**src/rtl/passcode_pkg.sv**
```systemverilog
// Shared types and default parameter values for the passcode checker slice.
// The key-priority helper is kept here so every consumer resolves same-cycle strobes identically.
package passcode_pkg;

    localparam int DEF_DIGIT_W        = 4;
    localparam int DEF_RADIX          = 10;
    localparam int DEF_MAX_DIGITS     = 6;
    localparam int DEF_MIN_DIGITS     = 4;
    localparam int DEF_MAX_FAILS      = 3;
    localparam int DEF_LOCKOUT_CYCLES = 1000;
    localparam int DEF_OPEN_CYCLES    = 5000;

    typedef enum logic [2:0] {
        ST_ENTRY   = 3'd0,
        ST_CHECK   = 3'd1,
        ST_OPEN    = 3'd2,
        ST_PROGRAM = 3'd3,
        ST_LOCKOUT = 3'd4
    } state_t;

    // At most one of these is set after prioritisation.
    typedef struct packed {
        logic clear;
        logic enter;
        logic set;
        logic digit;
    } key_cmd_t;

    // clear > enter > set > digit; the losers of a same-cycle collision are dropped.
    function automatic key_cmd_t prioritize(input logic clear, input logic enter,
                                            input logic set, input logic valid);
        key_cmd_t c;
        c.clear = clear;
        c.enter = enter & ~clear;
        c.set   = set & ~clear & ~enter;
        c.digit = valid & ~clear & ~enter & ~set;
        return c;
    endfunction

endpackage

```
**src/rtl/code_store.sv**
```systemverilog
// Digit store: MAX_DIGITS digits plus a length, whole-word write, parallel read.
// Reset and clr both return it to RESET_LEN zero digits (0 for the entry buffer, MIN_DIGITS for the code).
module code_store
    import passcode_pkg::*;
#(
    parameter int DIGIT_W    = DEF_DIGIT_W,
    parameter int MAX_DIGITS = DEF_MAX_DIGITS,
    parameter int RESET_LEN  = 0,
    parameter int LEN_W      = $clog2(MAX_DIGITS + 1)
) (
    input  logic                              clk,
    input  logic                              reset,
    input  logic                              clr,
    input  logic                              we,
    input  logic [MAX_DIGITS-1:0][DIGIT_W-1:0] wr_digits,
    input  logic [LEN_W-1:0]                  wr_len,
    output logic [MAX_DIGITS-1:0][DIGIT_W-1:0] rd_digits,
    output logic [LEN_W-1:0]                  rd_len
);

    localparam logic [LEN_W-1:0] INIT_LEN = LEN_W'(RESET_LEN);

    always_ff @(posedge clk) begin
        if (!reset || clr) begin
            rd_digits <= '0;
            rd_len    <= INIT_LEN;
        end else if (we) begin
            rd_digits <= wr_digits;
            rd_len    <= wr_len;
        end
    end

endmodule

```
**config.mk**
```make
export PLATFORM = asap7
export DESIGN_NAME = code_store
export DESIGN_NICKNAME = d
export VERILOG_FILES = /design/src/rtl/passcode_pkg.sv /design/src/rtl/code_store.sv
export SDC_FILE = /design/constraint.sdc
export NUM_CORES = 1
export LEC_CHECK = 0
export BUFFER_PORTS_ARGS = -buffer_cell BUFx2_ASAP7_75t_R
export CAP_MARGIN = 30
export CORE_MARGIN = 1
export CORE_UTILIZATION = 49
export CORNER = TC
export CTS_CLUSTER_SIZE = 12
export DETAILED_ROUTE_END_ITERATION = 6
export PLACE_DENSITY = 0.8
export SYNTH_ARGS = -nofsm -noshare
export SYNTH_HDL_FRONTEND = slang
export SYNTH_SLANG_ARGS = --single-unit
```
**constraint.sdc**
```tcl
# times in ps, capacitances in fF
create_clock -name clk -period 166 [get_ports clk]
set_input_delay 33.2 -clock clk [delete_from_list [all_inputs] [get_ports clk]]
set_output_delay 33.2 -clock clk [all_outputs]
set_load 5 [all_outputs]
```
==> results of run 1 <==
==> logic make-up after synthesis <==
kind of cell    Yosys count
compound gates           27
buf+inv                  38
simple gates             54
flops                    27
==> worst min-delay path: cells and delay by family <==
kind,cells,cell delay (ps)
AOI/OAI and AO/OA,1,30
buffers and inverters,1,14
and+or+nand+nor,1,17
==> layer usage <==
layer | GRT usage | vias up | routed length (µm)
M7 | 0 | - | 0
M3 | 0.128 | 95 | 175
M2 | 0.146 | 721 | 140
M1 | - | 623 | -
M4 | 0.0303 | 36 | 36
M6 | 0 | 0 | 0
M5 | 0.0390 | 0 | 27
==> state kept, by name (all words and copies together), names as in the netlist <==
register and cells:
rd_digits 24, rd_len 3
==> area by class of cell <==
| type | count | area (µm²) |
|---|---|---|
| sequential | 27 | 7.87 |
| clock buffer | 4 | 0.292 |
| inverter | 28 | 1.22 |
| tap | 44 | 1.28 |
| timing repair buffer | 91 | 7.64 |
| fill | 204 | 9.83 |
| multi-input combinational | 81 | 8.11 |
==> synthesized netlist by cell type <==
cell / number
DFFHQNx1: 27
BUFx2: 4
BUFx6f: 5
NOR2x1: 27
BUFx12f: 1
INVx1: 28
OA211x2: 27
AND2x4: 4
AND2x2: 23
==> repair_timing <==
action | in CTS | in global routing
setup buffers | 20 | 10
resized for setup | 27 | 0
hold buffers | 0 | 0
pin swaps | 0 | 0
setup endpoints to repair | 27 | 27
==> power by group through the flow <==
stage	clock network [mW]	registers, mW	logic, mW
after CTS	0.0814	0.201	0.0770
after global routing	0.0858	0.201	0.0834
after floorplan	0	0.210	0.0501
after detailed placement	0	0.211	0.0673
final	0.0809	0.201	0.0802
after global placement	0	0.211	0.0663
==> worst paths after layout <==
kind	start	to	slack [ps]	cells after the start
setup / recovery	rd_digits[0]	rd_digits[0]	-21	2
hold / removal	wr_digits[23]	rd_digits[23]	24	3
setup reg to reg	rd_digits[15]	rd_digits[15]	22	4
hold reg to reg	rd_digits[1]	rd_digits[1]	80	2
==> metrics by stage <==
stage	total power, mW	cells	TNS (ps)	utilization
after floorplan	0.260	146	0	-
after global placement	0.277	241	0	0.638
after detailed placement	0.278	241	0	0.638
after CTS	0.360	265	-476	0.705
after global routing	0.371	275	-620	0.729
final	0.362	275	-463	0.729
==> out/metrics.csv, run 1 <==
stage;metric;value;unit
outcome;outcome;complete, but fails checks;
outcome;violations;setup timing;
drt;viasPerCell;5.36;
placement;routabilityCongestion;0.514;
grt;grt_overflow;0;
yosys;syn-num-nets;177;
sta;fin_crit;187;ps
yosys;synth_area_leaders;DFFHQNx1 43%, OA211x2 17%, NOR2x1 13%;
setup_path;slowest_stage;DFFHQNx1;
yosys;syn_area_per_cell;0.127;µm²
placement;dp.final_hpwl;256;µm
yosys;synth-adder-area-share;0;
pwr;p_comb_frac;0.221;
drt;ant_nets;0;
yosys;yosysWarnings;1;
finish;final_cell_mix;59 x BUFx3, 34 x BUFx2, 28 x INVx1;
floorplanning;die_h;8.14;µm
drt;drtPass1Iterations;4;
finish;fin_nets;263;
yosys;synthSimpleGateAreaFrac;0.268;
placement;placed_area;23.1;µm²
sta;setup_ws;-21.4;ps
yosys;seq_area_frac_synth;0.426;
pwr;power_frac_seq;0.555;
setup_path;end_kind;primary output;
yosys;ys_types;9;
floorplanning;rows;22;
yosys;synth_area;18.5;µm²
floorplanning;die-area;66.3;µm²
clock_tree;clk_latency;51;ps
pwr;power_density;13700;nW/µm²
sta;finalSetupViolCount;27;
yosys;syn_inst;146;
setup_path;critPathRequiredTime;133;ps
grt;grt_max_degree;29;
floorplanning;coreArea;36.2;µm²
worst_hold_path;hold_path_class;input port to register;
yosys;synth_comb_area_leader;simple AND/OR/NAND/NOR gates;
grt;grt_pass1_wl;599;µm
setup_path;critPathKind;register to primary output;
sta;tightest_slew;75.3;ps
finish;diodes;0;
sta;post-route-period-util;1.13;
drt;wl_per_cell;1.38;µm
clock_tree;root_buffer;BUFx2;
sta;hold_violations;0;
yosys;synth_xor_area_frac;0;
setup_path;worstPathArrival;154;ps
drt;wirelength;379;µm
setup_path;worst-path-max-fanout;2;
setup_path;slowest_delay;65;ps
clock_tree;clk_pin_slew;45;ps
clock_tree;clkSinkCount;27;
job;drv_cap;0;
yosys;ys_ff_latch;27;
drt;via_count;1475;
yosys;yosysTopAreaCell;DFFHQNx1;
setup_path;crit_family;flip-flops;
finish;fin_area;26.4;µm²
setup_path;cp_cell_sequence;INVx1 -> BUFx3;
setup_path;path_buf_inv;2;
grt;first_global_vias;1440;
sta;fin_hold_ws;23.6;ps
clock_tree;cts_buffer_depth;2;
setup_path;start_kind;register;
yosys;synth_compound_area_frac;0.170;
pwr;swShare;0.266;
clock_tree;numCtsBuffers;3;
grt;grt.total_usage;0.0694;
pwr;p_leak;28.4;nW
placement;portBuffers;57;
pwr;p_switching;0.0962;mW
yosys;synth_top_cell_area_share;0.426;
pwr;irDropWorstVdd;5080;µV
floorplanning;start_util;0.510;
sta;fin_skew;0;ps
clock_tree;cts-htree-levels;1;
finish;drive_gt1_frac;0.645;
sta;max_freq;5340;MHz
drt;drc;0;
placement;preCtsSetupSlack;9.04;ps
finish;final_common_cell;BUFx3;
finish;area_delta_synth_final;42.9;%
sta;rsz0062_at_grt;true;
pwr;p_int;0.266;mW
sta;slew_violations;0;
drt;drt_iter0_drc;33;
floorplanning;die_w;8.14;µm
sta;maxSlewHeadroom;0.765;
pwr;clockPowerShare;0.223;
floorplanning;io_pins;58;
clock_tree;tritoncts;built;
Power figures use the tool's default switching activity.
==> run 2, diff against run 1 <==
==> config.mk (replaced) <==
export PLATFORM = asap7
export DESIGN_NAME = code_store
export DESIGN_NICKNAME = d
export VERILOG_FILES = /design/src/rtl/passcode_pkg.sv /design/src/rtl/code_store.sv
export SDC_FILE = /design/constraint.sdc
export NUM_CORES = 1
export LEC_CHECK = 0
export CAP_MARGIN = 30
export CORE_MARGIN = 1
export CORE_UTILIZATION = 61
export CORNER = TC
export CTS_CLUSTER_SIZE = 12
export DETAILED_ROUTE_END_ITERATION = 6
export DONT_BUFFER_PORTS = 1
export PLACE_DENSITY = 0.88
export SYNTH_ARGS = -nofsm -noshare
export SYNTH_HDL_FRONTEND = slang
export SYNTH_SLANG_ARGS = --single-unit
==> out/metrics.csv, run 2 (synthesis gave the netlist of run 1 again) <==
stage;metric;value;unit;change
outcome;outcome;complete, but fails checks;;
grt;grt.total_usage;0.0739;;+0.00452
drt;drt_iter0_drc;75;;+130%
sta;fin_hold_ws;1.13;ps;-22.5 ps
grt;grt_overflow;0;;unchanged
floorplanning;io_pins;58;;unchanged
setup_path;worstPathArrival;143;ps;-11 ps
clock_tree;root_buffer;BUFx2;;
setup_path;slowest_delay;67;ps;+2 ps
setup_path;r2r_cells;4;;unchanged
clock_tree;clk_latency;51;ps;about the same
setup_path;cp_cell_sequence;INVx2;;
finish;diodes;0;;unchanged
drt;route.m4.wl;42;µm;+17%
placement;portBuffers;0;;-100%
sta;tightest_slew;74.5;ps;-0.741 ps
sta;hold_violations;0;;unchanged
finish;final_common_cell;BUFx3;;
drt;wl_per_cell;1.61;µm;+17%
setup_path;path_buf_inv;1;;-1
outcome;violations;setup timing;;
setup_path;timing.rr.start;rd_digits[17];;
grt;grt_max_degree;55;;+90%
drt;wl_m2;115;µm;-18%
floorplanning;rows;20;;-9.1%
placement;dp.final_hpwl;211;µm;-18%
sta;fin_skew;0;ps;unchanged
setup_path;r2r-end;rd_digits[17];;
grt;grt_pass1_wl;555;µm;-7.3%
setup_path;crit_family;flip-flops;;
sta;slew_violations;0;;unchanged
setup_path;r2r_setup_slack;17;ps;-5 ps
sta;post-route-period-util;1.06;;-0.0682
pwr;power_density;15300;nW/µm²;+12%
drt;ant_nets;0;;unchanged
finish;nFillCells;150;;-26%
finish;drive_gt1_frac;0.682;;+0.0371
setup_path;critPathKind;register to primary output;;
worst_hold_path;min_path_cells;2;;-1
sta;fin_crit;176;ps;-11.3 ps
floorplanning;die_w;7.51;µm;-7.8%
clock_tree;cts_buffer_depth;2;;unchanged
finish;fin_nets;205;;-22%
drt;drtPass1Iterations;5;;+1
job;drv_cap;0;;unchanged
finish;largest_register_ffs;24;;unchanged
drt;viasPerCell;6.00;;+12%
floorplanning;start_util;0.628;;+0.118
floorplanning;coreArea;29.5;µm²;-19%
floorplanning;die_h;7.51;µm;-7.8%
setup_path;start_kind;register;;
finish;reg.largest.list;rd_digits (24), rd_len (3);;
clock_tree;clkSinkCount;27;;unchanged
drt;dr_wl_m3;155;µm;-11%
clock_tree;numCtsBuffers;3;;unchanged
worst_hold_path;hold_end;rd_digits[2];;
setup_path;critPathRequiredTime;133;ps;about the same
finish;final_cell_mix;31 x BUFx3, 27 x INVx2, 27 x NOR2x1, 27 x OA211x2, 27 x DFFHQNx1;;
placement;routabilityCongestion;0.498;;-3.2%
setup_path;end_kind;primary output;;
sta;setup_ws;-10.0;ps;+11.3 ps
finish;area_delta_synth_final;18.5;%;
sta;maxSlewHeadroom;0.767;;+0.00232
finish;utilization;0.744;;+0.0152
setup_path;slowest_stage;DFFHQNx1;;
grt;first_global_vias;1276;;-11%
sta;rsz0062_at_grt;true;;
clock_tree;cts-htree-levels;1;;unchanged
clock_tree;clk_pin_slew;45;ps;about the same
drt;via_count;1277;;-13%
worst_hold_path;hold_path.startpoint;we;;
drt;wirelength;343;µm;-9.5%
finish;regMostFlops;rd_digits;;
sta;finalSetupViolCount;27;;unchanged
sta;max_freq;5680;MHz;+6.4%
worst_hold_path;hold_path_class;input port to register;;
drt;drc;0;;unchanged
pwr;irDropWorstVdd;8160;µV;+61%
pwr;p_leak;22.5;nW;-21%
floorplanning;die-area;56.3;µm²;-15%
setup_path;worst-path-max-fanout;2;;unchanged
clock_tree;tritoncts;built;;
-- run 2: cell types whose count changed in the layout (fill, tap and decap cells not counted) --
cell	before	now
BUFx2	34	6
BUFx3	59	31
INVx1	28	1
INVx2	0	27
BUFx6f	2	0
-- run 2: per-layer routing --
layer,global-route usage,share of wire,vias to the layer above
M7,0,0,-
M6,0,0,0
M5,0.0430,0.085,0
M4,0.0421,0.12,33
M3,0.135,0.45,98
M2,0.147,0.34,639
M1,-,-,507
-- run 2: timing repair --
item / 4_1_cts / 5_1_grt
hold buffers: 1 / 1
setup endpoints to repair: 27 / 27
setup buffers: 24 / 6
hold endpoints to repair: 27 / 3
gates resized for setup: 27 / 0
-- run 2: report_power, final --
group | switching (mW) | leakage [nW] | internal (mW) | total (mW)
clock | 0.0567 | 0.273 | 0.0248 | 0.0814
combinational | 0.0250 | 16.2 | 0.0262 | 0.0512
sequential | 0.00477 | 5.99 | 0.198 | 0.202
-- run 2: worst max path at each step --
stage	from	slack (ps)	to	cells past startpoint
floorplan	we	31	rd_digits[11]	4
global placement	clr	39	rd_len[1]	3
detailed placement	clr	37	rd_digits[13]	3
CTS	rd_digits[19]	-12	rd_digits[19]	1
global route	rd_digits[19]	-16	rd_digits[19]	1
finish	rd_digits[19]	-10	rd_digits[19]	1
-- run 2: final cells by class --
class / instances / area [µm²] / share of cell area
Tap cell: 40 / 1.17 / 0.0532
Multi-Input combinational cell: 81 / 8.11 / 0.370
Timing Repair Buffer: 33 / 2.86 / 0.130
Clock buffer: 4 / 0.292 / 0.0133
Sequential cell: 27 / 7.87 / 0.359
Inverter: 28 / 1.62 / 0.0739
-- run 2: per-stage QoR --
step / instances / setup WS [ps] / setup TNS, ps / instance area [µm²] / power, mW
after floorplan: 146 / 30.5 / 0 / 18.5 / 0.260
after global placement: 177 / 39.5 / 0 / 18.5 / 0.247
after detailed placement: 177 / 37.1 / 0 / 18.5 / 0.248
after CTS: 206 / -11.8 / -177 / 21.3 / 0.332
after global routing: 213 / -16.0 / -318 / 21.9 / 0.343
final: 213 / -10.0 / -172 / 21.9 / 0.335
==> run 3, diff against run 2 <==
==> constraint.sdc (replaced) <==
# times in ps, capacitances in fF
create_clock -name clk -period 167 [get_ports clk]
set_input_delay 33.4 -clock clk [delete_from_list [all_inputs] [get_ports clk]]
set_output_delay 33.4 -clock clk [all_outputs]
set_load 5 [all_outputs]
==> out/metrics.csv, run 3 (synthesis gave the netlist of run 1 again) <==
stage;metric;value;unit;change
floorplanning;coreArea;29.5;µm²;unchanged
grt;grt_util_m4;0.0312;;-0.0109
worst_hold_path;hold_path.startpoint;we;;
sta;fin_crit;176;ps;
clock_tree;numCtsBuffers;3;;unchanged
job;drv_cap;0;;unchanged
setup_path;cp_cell_sequence;INVx2;;
worst_hold_path;min_path_cells;2;;unchanged
sta;hold_violations;0;;unchanged
sta;rsz0062_at_grt;true;;
clock_tree;clkSinkCount;27;;unchanged
floorplanning;die_w;7.51;µm;unchanged
sta;fin_hold_ws;0.707;ps;-0.418 ps
grt;grt.total_usage;0.0730;;-0.000904
sta;slew_violations;0;;unchanged
sta;maxSlewHeadroom;0.777;;+0.00944
placement;routabilityCongestion;0.498;;unchanged
finish;diodes;0;;unchanged
floorplanning;rows;20;;unchanged
clock_tree;cts_buffer_depth;2;;unchanged
setup_path;crit_start;rd_digits[23];;
finish;regMostFlops;rd_digits;;
drt;via_count;1257;;-1.6%
outcome;violations;setup timing;;
clock_tree;root_buffer;BUFx2;;
grt;first_global_vias;1250;;-2.0%
finish;largest_register_ffs;24;;unchanged
placement;dp.final_hpwl;216;µm;+2.6%
clock_tree;clk_latency;50;ps;about the same
drt;ant_nets;0;;unchanged
grt;top_usage_layer;M2;;
setup_path;start_kind;register;;
setup_path;slowest_delay;67;ps;about the same
placement;preCtsSetupSlack;38.2;ps;+1.15 ps
floorplanning;io_pins;58;;unchanged
sta;tightest_slew;71.5;ps;-3.02 ps
floorplanning;die-area;56.3;µm²;unchanged
setup_path;end_kind;primary output;;
grt;grt_overflow;0;;unchanged
drt;drtPass1Iterations;4;;-1
finish;final_common_cell;BUFx3;;
setup_path;r2r_cells;4;;unchanged
clock_tree;clk_pin_slew;44;ps;about the same
grt;use_m2;0.148;;+0.00178
placement;portBuffers;0;;unchanged
drt;wirelength;343;µm;unchanged
finish;fin_nets;207;;+0.98%
sta;setup_ws;-8.80;ps;+1.24 ps
worst_hold_path;hold_path_class;input port to register;;
pwr;power_density;15000;nW/µm²;-1.6%
worst_hold_path;hold_end;rd_digits[19];;
drt;drt_iter0_drc;56;;-25%
floorplanning;start_util;0.628;;unchanged
floorplanning;die_h;7.51;µm;unchanged
finish;drive_gt1_frac;0.686;;+0.00363
setup_path;timing.rr.start;rd_digits[23];;
setup_path;r2r_setup_slack;16;ps;about the same
grt;grt_pass1_wl;547;µm;-1.4%
setup_path;crit_family;flip-flops;;
drt;wl_per_cell;1.60;µm;-0.93%
grt;grt_max_degree;55;;unchanged
grt;use_m3;0.135;;unchanged
setup_path;r2r-end;rd_digits[23];;
setup_path;worst-path-max-fanout;2;;unchanged
placement;placed_area;18.5;µm²;unchanged
sta;fin_tns_setup;-137;ps;+34.8 ps
outcome;outcome;complete, but fails checks;;
setup_path;critPathRequiredTime;134;ps;about the same
finish;reg.largest.list;rd_digits (24), rd_len (3);;
setup_path;slowest_stage;DFFHQNx1;;
finish;fin_area;22.1;µm²;+0.80%
sta;post-route-period-util;1.05;;
pwr;irDropWorstVdd;9910;µV;+21%
setup_path;critPathKind;register to primary output;;
pwr;p_leak;22.8;nW;+1.6%
setup_path;path_buf_inv;1;;unchanged
setup_path;worstPathArrival;142;ps;about the same
drt;viasPerCell;5.85;;-2.5%
sta;finalSetupViolCount;27;;unchanged
finish;area_delta_synth_final;19.5;%;
sta;fin_skew;0;ps;unchanged
clock_tree;cts-htree-levels;1;;unchanged
finish;final_cell_mix;33 x BUFx3, 27 x INVx2, 27 x NOR2x1, 27 x OA211x2, 27 x DFFHQNx1;;
clock_tree;tritoncts;built;;
drt;drc;0;;unchanged
setup_path;cp.depth;1;;unchanged
sta;max_freq;5690;MHz;
## run 3: what timing repair did
item                       4_1_cts  5_1_grt
resized for setup               27        0
setup buffers                   24        8
setup endpoints to repair       27       27
hold buffers                     1        1
hold endpoints to repair        27        2
## run 3: worst max-delay path by stage
stage / end / slack (ps)
2_1_floorplan: rd_digits[11] / 31
6_report: rd_digits[23] / -9
4_1_cts: rd_digits[0] / -11
5_1_grt: rd_digits[19] / -14
3_3_place_gp: rd_len[1] / 40
3_5_place_dp: rd_digits[17] / 38
## run 3: layout make-up
| class | instances | area, µm² |
|---|---|---|
| Multi-Input combinational cell | 81 | 8.11 |
| Sequential cell | 27 | 7.87 |
| Fill cell | 138 | 7.36 |
| Timing Repair Buffer | 35 | 3.03 |
| Inverter | 28 | 1.62 |
| Tap cell | 40 | 1.17 |
| Clock buffer | 4 | 0.292 |
## run 3: worst reg2reg max path, delay by kind of cell (launching register included)
| kind | cells | stage delay [ps] |
|---|---|---|
| compound gates | 1 | 25 |
| buf+inv | 2 | 42 |
| flops | 1 | 67 |
| simple gates | 1 | 10 |
## run 3: stage by stage
step	power, mW	utilization	cells
floorplan	0.259	-	146
global placement	0.246	0.627	177
detailed placement	0.246	0.627	177
CTS	0.330	0.724	206
global route	0.340	0.750	215
finish	0.332	0.750	215
## run 3: per-layer routing
metal | part of all wire | routed length (µm) | up-vias
M1 | - | - | 511
M2 | 0.36 | 123 | 627
M3 | 0.46 | 158 | 88
M4 | 0.096 | 33 | 31
M5 | 0.079 | 27 | 0
M6 | 0 | 0 | 0
M7 | 0 | 0 | -
## run 3: report_power, final
| group | switching (mW) | leakage [nW] | internal [mW] |
|---|---|---|---|
| Combinational | 0.0248 | 16.6 | 0.0266 |
| Clock | 0.0551 | 0.273 | 0.0246 |
| Sequential | 0.00476 | 5.99 | 0.196 |
| Total | 0.0847 | 22.8 | 0.248 |
